===== config.mk =====
export PLATFORM = asap7
export DESIGN_NAME = pipe_ctrl
export DESIGN_NICKNAME = d
export VERILOG_FILES = /design/src/rtl/pipe_ctrl.sv
export SDC_FILE = /design/constraint.sdc
export NUM_CORES = 1
export LEC_CHECK = 0
export BUFFER_PORTS_ARGS = -buffer_cell BUFx2_ASAP7_75t_R
export CORE_MARGIN = 3
export CORE_UTILIZATION = 35
export CORNER = TC
export CTS_BUF_LIST = BUFx4_ASAP7_75t_R
export DETAILED_ROUTE_END_ITERATION = 12
export HOLD_SLACK_MARGIN = 6.0
export PLACE_DENSITY = 0.77
export SYNTH_ARGS = -nofsm -noshare
export SYNTH_HDL_FRONTEND = slang
export SYNTH_SLANG_ARGS = --single-unit

===== constraint.sdc =====
# times in ps, capacitances in fF
create_clock -name clk -period 210 [get_ports clk]
set_input_delay 21 -clock clk [delete_from_list [all_inputs] [get_ports clk]]
set_output_delay 21 -clock clk [all_outputs]
set_load 2 [all_outputs]

===== src/rtl/pipe_ctrl.sv =====
// pipe_ctrl -- stall / flush / exception sequencer for a 5-stage MIPS pipeline.
//
// Produces the write-enable and flush controls for the PC, F/D, D/E, E/M and
// M/W pipeline registers. It tracks how long the multiply/divide unit stays
// busy, holds an eret in D while an older mtc0-to-EPC is still in flight, and
// turns a pending CP0 exception into a one-cycle request to every stage.
//
// Parameters:
//   MULT_CYC  busy cycles loaded for mult/multu
//   DIV_CYC   busy cycles loaded for div/divu
//   EXC_VEC   exception handler entry PC
//
// Ports:
//   clk, reset                 clock (rising edge), async active-low reset
//   d_hazard, d_is_md, d_eret  decode-stage status
//   e_md_start, e_md_div       MDU start in E (div=1 / mult=0)
//   e_mtc0_epc, m_mtc0_epc     mtc0-to-EPC in E / M
//   int_req                    CP0 exception pending for the M instruction
//   *_wren, fd_flush, de_flush pipeline register controls
//   req, exc_pc                exception request and handler PC
//   md_busy                    MDU occupied
//   stall_cnt                  stall cycle counter (only when PIPE_CTRL_PERF_EN)
//
// Build option: define PIPE_CTRL_PERF_EN to add the stall_cnt output.
// Every output reads 0 while reset is held low.

module pipe_ctrl #(
  parameter int unsigned MULT_CYC = 5,
  parameter int unsigned DIV_CYC  = 10,
  parameter logic [31:0] EXC_VEC  = 32'h0000_4180
) (
  input  logic        clk,
  input  logic        reset,
  input  logic        d_hazard,
  input  logic        d_is_md,
  input  logic        d_eret,
  input  logic        e_md_start,
  input  logic        e_md_div,
  input  logic        e_mtc0_epc,
  input  logic        m_mtc0_epc,
  input  logic        int_req,
  output logic        pc_wren,
  output logic        fd_wren,
  output logic        de_wren,
  output logic        em_wren,
  output logic        mw_wren,
  output logic        fd_flush,
  output logic        de_flush,
  output logic        req,
  output logic [31:0] exc_pc,
`ifdef PIPE_CTRL_PERF_EN
  output logic [31:0] stall_cnt,
`endif
  output logic        md_busy
);

  typedef enum logic {ST_RUN, ST_EXC} state_t;

  state_t     r_state;
  state_t     w_state_nxt;
  logic [5:0] r_md_cnt;
  logic       w_req;
  logic       w_md_busy;
  logic       w_stall;
  logic       w_eret_go;

  // Exception FSM. EXC exists only to force req low for one cycle, so a held
  // int_req yields a request on alternate cycles.
  always_comb begin
    // NOTE: every signal driven here gets a default first so no latch is inferred.
    w_state_nxt = r_state;
    w_req       = 1'b0;
    case (r_state)
      ST_RUN: begin
        w_req = int_req;
        if (int_req) w_state_nxt = ST_EXC;
      end
      ST_EXC:  w_state_nxt = ST_RUN;
      default: w_state_nxt = ST_RUN;
    endcase
  end

  always_ff @(posedge clk or negedge reset) begin
    // NOTE: state registers use non-blocking assignment so all flops update together.
    if (!reset) r_state <= ST_RUN;
    else        r_state <= w_state_nxt;
  end

  // MDU occupancy. A start that coincides with req belongs to an instruction
  // being cancelled and is not loaded; a count already running keeps going.
  always_ff @(posedge clk or negedge reset) begin
    if (!reset)                   r_md_cnt <= '0;
    else if (e_md_start && !w_req) r_md_cnt <= e_md_div ? 6'(DIV_CYC) : 6'(MULT_CYC);
    else if (r_md_cnt != '0)      r_md_cnt <= r_md_cnt - 6'd1;
  end

  assign w_md_busy = (r_md_cnt != '0) | (e_md_start & ~w_req);
  assign w_stall   = d_hazard | (d_is_md & w_md_busy) | (d_eret & (e_mtc0_epc | m_mtc0_epc));
  assign w_eret_go = d_eret & ~w_stall;

  // Priority req > stall > eret > normal. On req every register is enabled
  // because each stage clears itself on req and the PC loads exc_pc.
  always_comb begin
    pc_wren  = 1'b0;
    fd_wren  = 1'b0;
    de_wren  = 1'b0;
    em_wren  = 1'b0;
    mw_wren  = 1'b0;
    fd_flush = 1'b0;
    de_flush = 1'b0;
    req      = 1'b0;
    exc_pc   = '0;
    md_busy  = 1'b0;
    if (reset) begin
      md_busy = w_md_busy;
      de_wren = 1'b1;
      em_wren = 1'b1;
      mw_wren = 1'b1;
      if (w_req) begin
        req     = 1'b1;
        exc_pc  = EXC_VEC;
        pc_wren = 1'b1;
        fd_wren = 1'b1;
      end else if (w_stall) begin
        de_flush = 1'b1;
      end else begin
        pc_wren  = 1'b1;
        fd_wren  = 1'b1;
        fd_flush = w_eret_go;
      end
    end
  end

`ifdef PIPE_CTRL_PERF_EN
  logic [31:0] r_stall_cnt;

  // Counts cycles the front end is actually held (a stall overridden by req
  // does not count). Wraps naturally at 2^32.
  always_ff @(posedge clk or negedge reset) begin
    if (!reset)                r_stall_cnt <= '0;
    else if (w_stall && !w_req) r_stall_cnt <= r_stall_cnt + 32'd1;
  end

  assign stall_cnt = r_stall_cnt;
`endif

endmodule


==> results of run 1 <==
## sequential cells by signal, indices dropped and copies added (netlist names)
signal and count:
r_md_cnt 6, r_state 1
## placed cells by master, fill, tap and decap left out, types with 4 or more instances in the layout
cell | netlist | layout
BUFx3 | 0 | 12
NOR2x1 | 4 | 4
BUFx6f | 0 | 6
DFFASRHQNx1 | 7 | 7
INVx1 | 4 | 4
AND2x2 | 4 | 4
BUFx2 | 36 | 21
TIELOx1 | 1 | 29
OA211x2 | 4 | 4
BUFx4 | 0 | 4
TIEHIx1 | 1 | 7
## metrics by stage
| stage | setup slack (ps) | TNS [ps] | total power, mW |
|---|---|---|---|
| 4_1_cts | -52.3 | -248 | 0.219 |
| 3_3_place_gp | -1.21 | -1.26 | 0.163 |
| 6_report | -50.5 | -273 | 0.231 |
| 2_1_floorplan | -29.3 | -33.0 | 0.141 |
| 3_5_place_dp | -3.48 | -11.7 | 0.165 |
| 5_1_grt | -58.2 | -323 | 0.239 |
## final cells by class
| type | instances | area (µm²) |
|---|---|---|
| Fill cell | 130 | 11.6 |
| Multi-Input combinational cell | 33 | 3.70 |
| Timing Repair Buffer | 39 | 3.46 |
| Sequential cell | 7 | 2.65 |
| Tie cell | 36 | 1.57 |
| Tap cell | 36 | 1.05 |
| Clock buffer | 4 | 0.408 |
| Inverter | 4 | 0.175 |
## per-layer routing
metal	track usage, %	part of all wire (%)	vias to the layer above
M1	-	-	273
M2	3.93	25	344
M3	5.26	40	71
M4	3.41	20	29
M5	2.42	14	0
M6	0	0	0
M7	0	0	-
## what timing repair did
action	in CTS	in global routing
gates resized for setup	8	6
pin swaps	2	11
hold buffers	4	1
hold endpoints to repair	8	1
setup buffers	2	4
setup endpoints to repair	6	8
## final timing paths
kind | from | end
max | r_md_cnt[3] | pc_wren
min | e_md_start | r_md_cnt[4]
max reg2reg | r_md_cnt[3] | r_md_cnt[2]
min reg2reg | r_md_cnt[5] | r_md_cnt[5]
max in group asynchronous | reset | r_md_cnt[0]
min in group asynchronous | reset | r_md_cnt[5]
## cell families after synthesis
logic type	after synthesis
buffers and inverters	40
xor gates and xnor gates	2
other	2
and+or+nand+nor	18
AOI/OAI and AO/OA	13
DFF	7
## critical path: stages, from the launching register on
cell and delay (ps):
DFFASRHQNx1 60, AND4x2 43, NAND2x2 13, OA211x2 33
AOI211x1 20, BUFx3 24
## where the power goes
| group | total [mW] | switching (mW) | internal [mW] |
|---|---|---|---|
| Sequential | 0.0572 | 0.00734 | 0.0498 |
| Combinational | 0.125 | 0.0547 | 0.0699 |
| Clock | 0.0494 | 0.0156 | 0.0338 |
| Total | 0.231 | 0.0776 | 0.154 |
==> impl_metrics.csv, run 1 <==
group,metric,value,unit
yosys,syn_inst,82,
finish,antennaDiodeCount,0,
sta,slew_headroom,88.0,%
worst_setup_path,path_max_fanout,4,
routing,m3_length,121,µm
routing,ant_nets,0,
global_route,overflow,0,
yosys,ys_seq_elements,7,
finish,area_growth,42.7,%
worst_setup_path,worstSetupStartpointType,"flop",
global_route,grt_usage,2.98,%
yosys,synth_top_cells_by_count,"BUFx2, DFFASRHQNx1",
yosys,syn-cell-area,9.13,µm²
cts,cts_tree,"built",
sta,worst_pin_slew,38.3,ps
placed_design,place_area,11.3,µm²
sta,setup_violations,9,
yosys,avgSynthCellArea,0.111,µm²
routing,via_per_inst,4.51,
routing,firstDrtPassIters,2,
sta,grt_setup_unrepaired,"true",
cts,cts_made_buffers,3,
die,die_x,11.1,µm
cts,cts_sinks,7,
cts,clkTransAtPathRegs,14,ps
sta,finClkSkew,2.12,ps
die,coreArea,24.7,µm²
worst_hold_path,hold_depth,3,
yosys,synth.most_common_cell,"BUFx2",
sta,holdWs,8.73,ps
global_route,first_global_vias,770,
sta,maxSlewViolCount,0,
placed_design,gp_congestion,0.477,
sta,fin_crit_sh,124,%
die,io_pins,51,
finish,final_util,52.8,%
routing,num_vias,717,
yosys,synth_area_leader_cell,"DFFASRHQNx1",
run_status,failed_checks,"setup timing",
finish,drive_gt1_share,48.8,%
yosys,synth_adder_area_share,0,%
placed_design,dp_hpwl,267,µm
routing,drc,0,
finish,fin_area,13.0,µm²
run_status,status,"finished with violations",
finish,stdcell_count,159,
yosys,synthTopCellsByArea,"DFFASRHQNx1, BUFx2, AOI211x1, OA211x2, AND2x2",
yosys,ys_warn_count,1,
yosys,synth-compound-area-share,17.1,%
worst_setup_path,r2r_slack,-13,ps
routing,routed-wl-m4,60,µm
placed_design,dp.cells,145,
die,rows,18,
cts,htree_levels,1,
cts,cts_root_buffer,"BUFx4",
yosys,ys_async_sr_fraction,100,%
pwr,vdd_drop_max,5.24,mV
yosys,synthDominantCellAreaShare,29.1,%
yosys,synth_comb_area_leader,"buffers and inverters",
routing,finalWirelength,302,µm
die,die_h,11.1,µm
routing,drt_iter0_markers,16,
die,dieArea,123,µm²
cts,worstSkewPairLatency,47,ps
sta,worst_slack,-50.5,ps
sta,max_freq,3840,MHz
sta,hold_viol,0,
yosys,synth_simple_gate_area_share,18.5,%
pwr,p_leak,9.49,nW
pwr,power_density,17800,nW/µm²
yosys,yosysUniqueCellTypes,20,
placed_design,io_buffers,21,
worst_hold_path,min_path_type,"input port to flop",
worst_setup_path,required,189,ps
flow_run,drv_cap,0,
worst_setup_path,reg2reg_depth,6,
global_route,grt_max_degree,10,
worst_setup_path,worstPathArrival,239,ps
cts,ctsLongestPathBuffers,2,
global_route,grt_pass1_wl,436,µm
sta,period_minus_slack,260,ps
finish,nNetsFinal,134,
routing,detail_route.wl_per_cell,1.90,µm
yosys,yosys.area_share.xor_xnor,3.67,%
die,start_util,37.0,%
routing,m2_length,77,µm
yosys,seq_area_frac_synth,29.1,%
worst_setup_path,crit_type,"flop to output pin",
worst_setup_path,endpoint_kind,"output pin",
yosys,synth_flop_cell,"DFFASRHQNx1",
(Power assumes the default switching activity.)
==> run 2, diff against run 1 <==
- ABC_AREA: default -> 1
- PLACE_DENSITY: 0.77 -> 0.76
==> impl_metrics.csv, run 2 <==
group,metric,value,unit
run_status,status,"finished with violations",
run_status,failed_checks,"setup timing",
yosys,seq_area_frac_synth,27.7,%
finish,reg.largest.list,"r_md_cnt x6, r_state x1",
yosys,syn-cell-area,9.58,µm²
die,io_pins,51,
routing,m3_length,105,µm
global_route,grt_usage,2.76,%
worst_setup_path,path_max_fanout,3,
routing,detail_route.wl_per_cell,1.78,µm
sta,hold_viol,0,
yosys,synthDominantCellAreaShare,27.7,%
yosys,avgSynthCellArea,0.110,µm²
finish,layout_commonest_cell,"TIELOx1",
sta,grt_setup_unrepaired,"true",
die,die_h,11.2,µm
routing,drc,0,
finish,num-fill-cells,137,
cts,ctsLongestPathBuffers,2,
worst_hold_path,min_path_type,"input port to flop",
sta,worst_pin_slew,50.3,ps
sta,period_minus_slack,261,ps
die,dieArea,126,µm²
die,coreArea,25.2,µm²
worst_setup_path,timing.rr.start,"r_md_cnt[1]",
worst_setup_path,r2r_slack,-5,ps
placed_design,dp_hpwl,265,µm
finish,final_util,50.3,%
cts,clkTransAtPathRegs,13,ps
cts,worstSkewPairLatency,46,ps
sta,worst_slack,-51.2,ps
worst_setup_path,reg2reg_to,"r_md_cnt[4]",
cts,cts_made_buffers,3,
finish,multi_input_area,3.91,µm²
routing,routed-wl-m4,56,µm
die,die_x,11.2,µm
yosys,ys_seq_elements,7,
routing,finalWirelength,282,µm
sta,finClkSkew,1.46,ps
worst_setup_path,crit_type,"flop to output pin",
global_route,first_global_vias,730,
worst_setup_path,worstPathArrival,240,ps
global_route,overflow,0,
yosys,yosysUniqueCellTypes,16,
finish,largest_reg_flops,6,
worst_hold_path,min_to,"r_md_cnt[2]",
global_route,grt_max_degree,12,
cts,cts_tree,"built",
routing,ant_nets,0,
finish,antennaDiodeCount,0,
yosys,synthTopCellsByArea,"DFFASRHQNx1, BUFx2, NOR2x1, OAI21x1, AOI21x1",
worst_setup_path,required,189,ps
placed_design,io_buffers,21,
cts,cts_root_buffer,"BUFx4",
routing,firstDrtPassIters,2,
yosys,ys_async_sr_fraction,100,%
routing,m2_length,71,µm
sta,slew_headroom,84.3,%
global_route,grt_pass1_wl,405,µm
pwr,p_leak,8.67,nW
finish,drive_gt1_share,37.7,%
sta,maxSlewViolCount,0,
sta,max_freq,3830,MHz
worst_setup_path,reg2reg_depth,7,
routing,num_vias,668,
yosys,synth.most_common_cell,"BUFx2",
placed_design,gp_congestion,0.461,
worst_hold_path,hold_start,"e_md_div",
yosys,synth_flop_cell,"DFFASRHQNx1",
pwr,vdd_drop_max,6.49,mV
yosys,ys_warn_count,1,
worst_hold_path,hold_depth,4,
flow_run,drv_cap,0,
routing,via_per_inst,4.23,
finish,regMostFlops,"r_md_cnt",
sta,fin_crit_sh,124,%
finish,layout_common_cells,"TIELOx1, BUFx2, BUFx3",
cts,htree_levels,1,
yosys,synth_top_cells_by_count,"BUFx2, NOR2x1, DFFASRHQNx1, INVx1, OAI21x1",
cts,cts_sinks,7,
pwr,power_density,19300,nW/µm²
worst_setup_path,endpoint_kind,"output pin",
sta,tns,-270,ps
yosys,syn_inst,87,
routing,drt_iter0_markers,9,
finish,nNetsFinal,133,
die,start_util,38.0,%
sta,setup_violations,10,
yosys,synth_area_leader_cell,"DFFASRHQNx1",
finish,area_growth,32.4,%
die,rows,18,
worst_setup_path,worstSetupStartpointType,"flop",
finish,seq_area,2.65,µm²
run 2: cell types whose count changed after synthesis, sizes merged, moves of 3 or more:
cell   delta
NOR2      +7
OAI21     +6
AOI21     +4
OA211     -4
INV       +3
run 2: critical path, stage by stage, from the launching register on:
cell and delay, ps:
DFFASRHQNx1 69, NAND2x2 24, NOR2x2 16, NAND2x2 14, OAI21x1 15, NAND2x2 18
AND2x4 21, BUFx6f 15
run 2: worst max path at each step:
stage	from	endpoint	slack, ps	cells after the start
2_1_floorplan	r_md_cnt[0]	pc_wren	-26	7
3_3_place_gp	r_md_cnt[1]	de_flush	-9	7
3_5_place_dp	r_md_cnt[1]	de_flush	-13	7
4_1_cts	r_md_cnt[0]	de_flush	-55	7
5_1_grt	r_md_cnt[1]	fd_wren	-61	7
6_report	r_md_cnt[1]	de_flush	-51	7
run 2: what timing repair did:
| item | in CTS | in global routing |
|---|---|---|
| endpoints found under the hold margin | 7 | 0 |
| hold buffers | 2 | 0 |
| setup endpoints to repair | 5 | 11 |
| pin swaps | 5 | 2 |
| setup buffers | 2 | 0 |
| gates resized for setup | 8 | 0 |
run 2: cell type report:
cell class	count	share of cell area (%)
multi-input cells	35	30.8
repair buffers	33	22.0
flip-flops and latches	7	20.9
tie cells	36	12.4
well taps	36	8.28
clock buffers	4	3.22
inverters	7	2.41
run 2: per-layer routing:
layer	GRT usage, %	up-vias	part of all wire [%]
M6	0	0	0
M4	3.03	32	20
M7	0	-	0
M5	2.70	0	17
M3	4.61	58	37
M1	-	265	-
M2	3.64	313	25
run 2: cells by family after synthesis:
| kind of cell | after synthesis | share of synthesized area (%) |
|---|---|---|
| AOI/OAI and AO/OA | 13 | 15.8 |
| buffers and inverters | 43 | 30.6 |
| DFF | 7 | 27.7 |
| other | 2 | 0.913 |
| and+or+nand+nor | 22 | 25.0 |
run 2: through the flow:
stage	setup slack (ps)	instances	power (mW)	instance area (µm²)	hold WS, ps
finish	-51.2	158	0.245	12.7	10.7
CTS	-54.7	158	0.247	12.7	10.6
global placement	-9.10	150	0.186	11.8	36.5
global route	-61.0	158	0.256	12.7	11.8
detailed placement	-13.2	150	0.189	11.8	36.8
floorplan	-26.5	121	0.161	11.1	-0.163
run 2: power by group:
group | internal (mW) | total [mW] | switching [mW]
clock network | 0.0338 | 0.0492 | 0.0154
registers | 0.0552 | 0.0684 | 0.0133
logic | 0.0587 | 0.128 | 0.0688
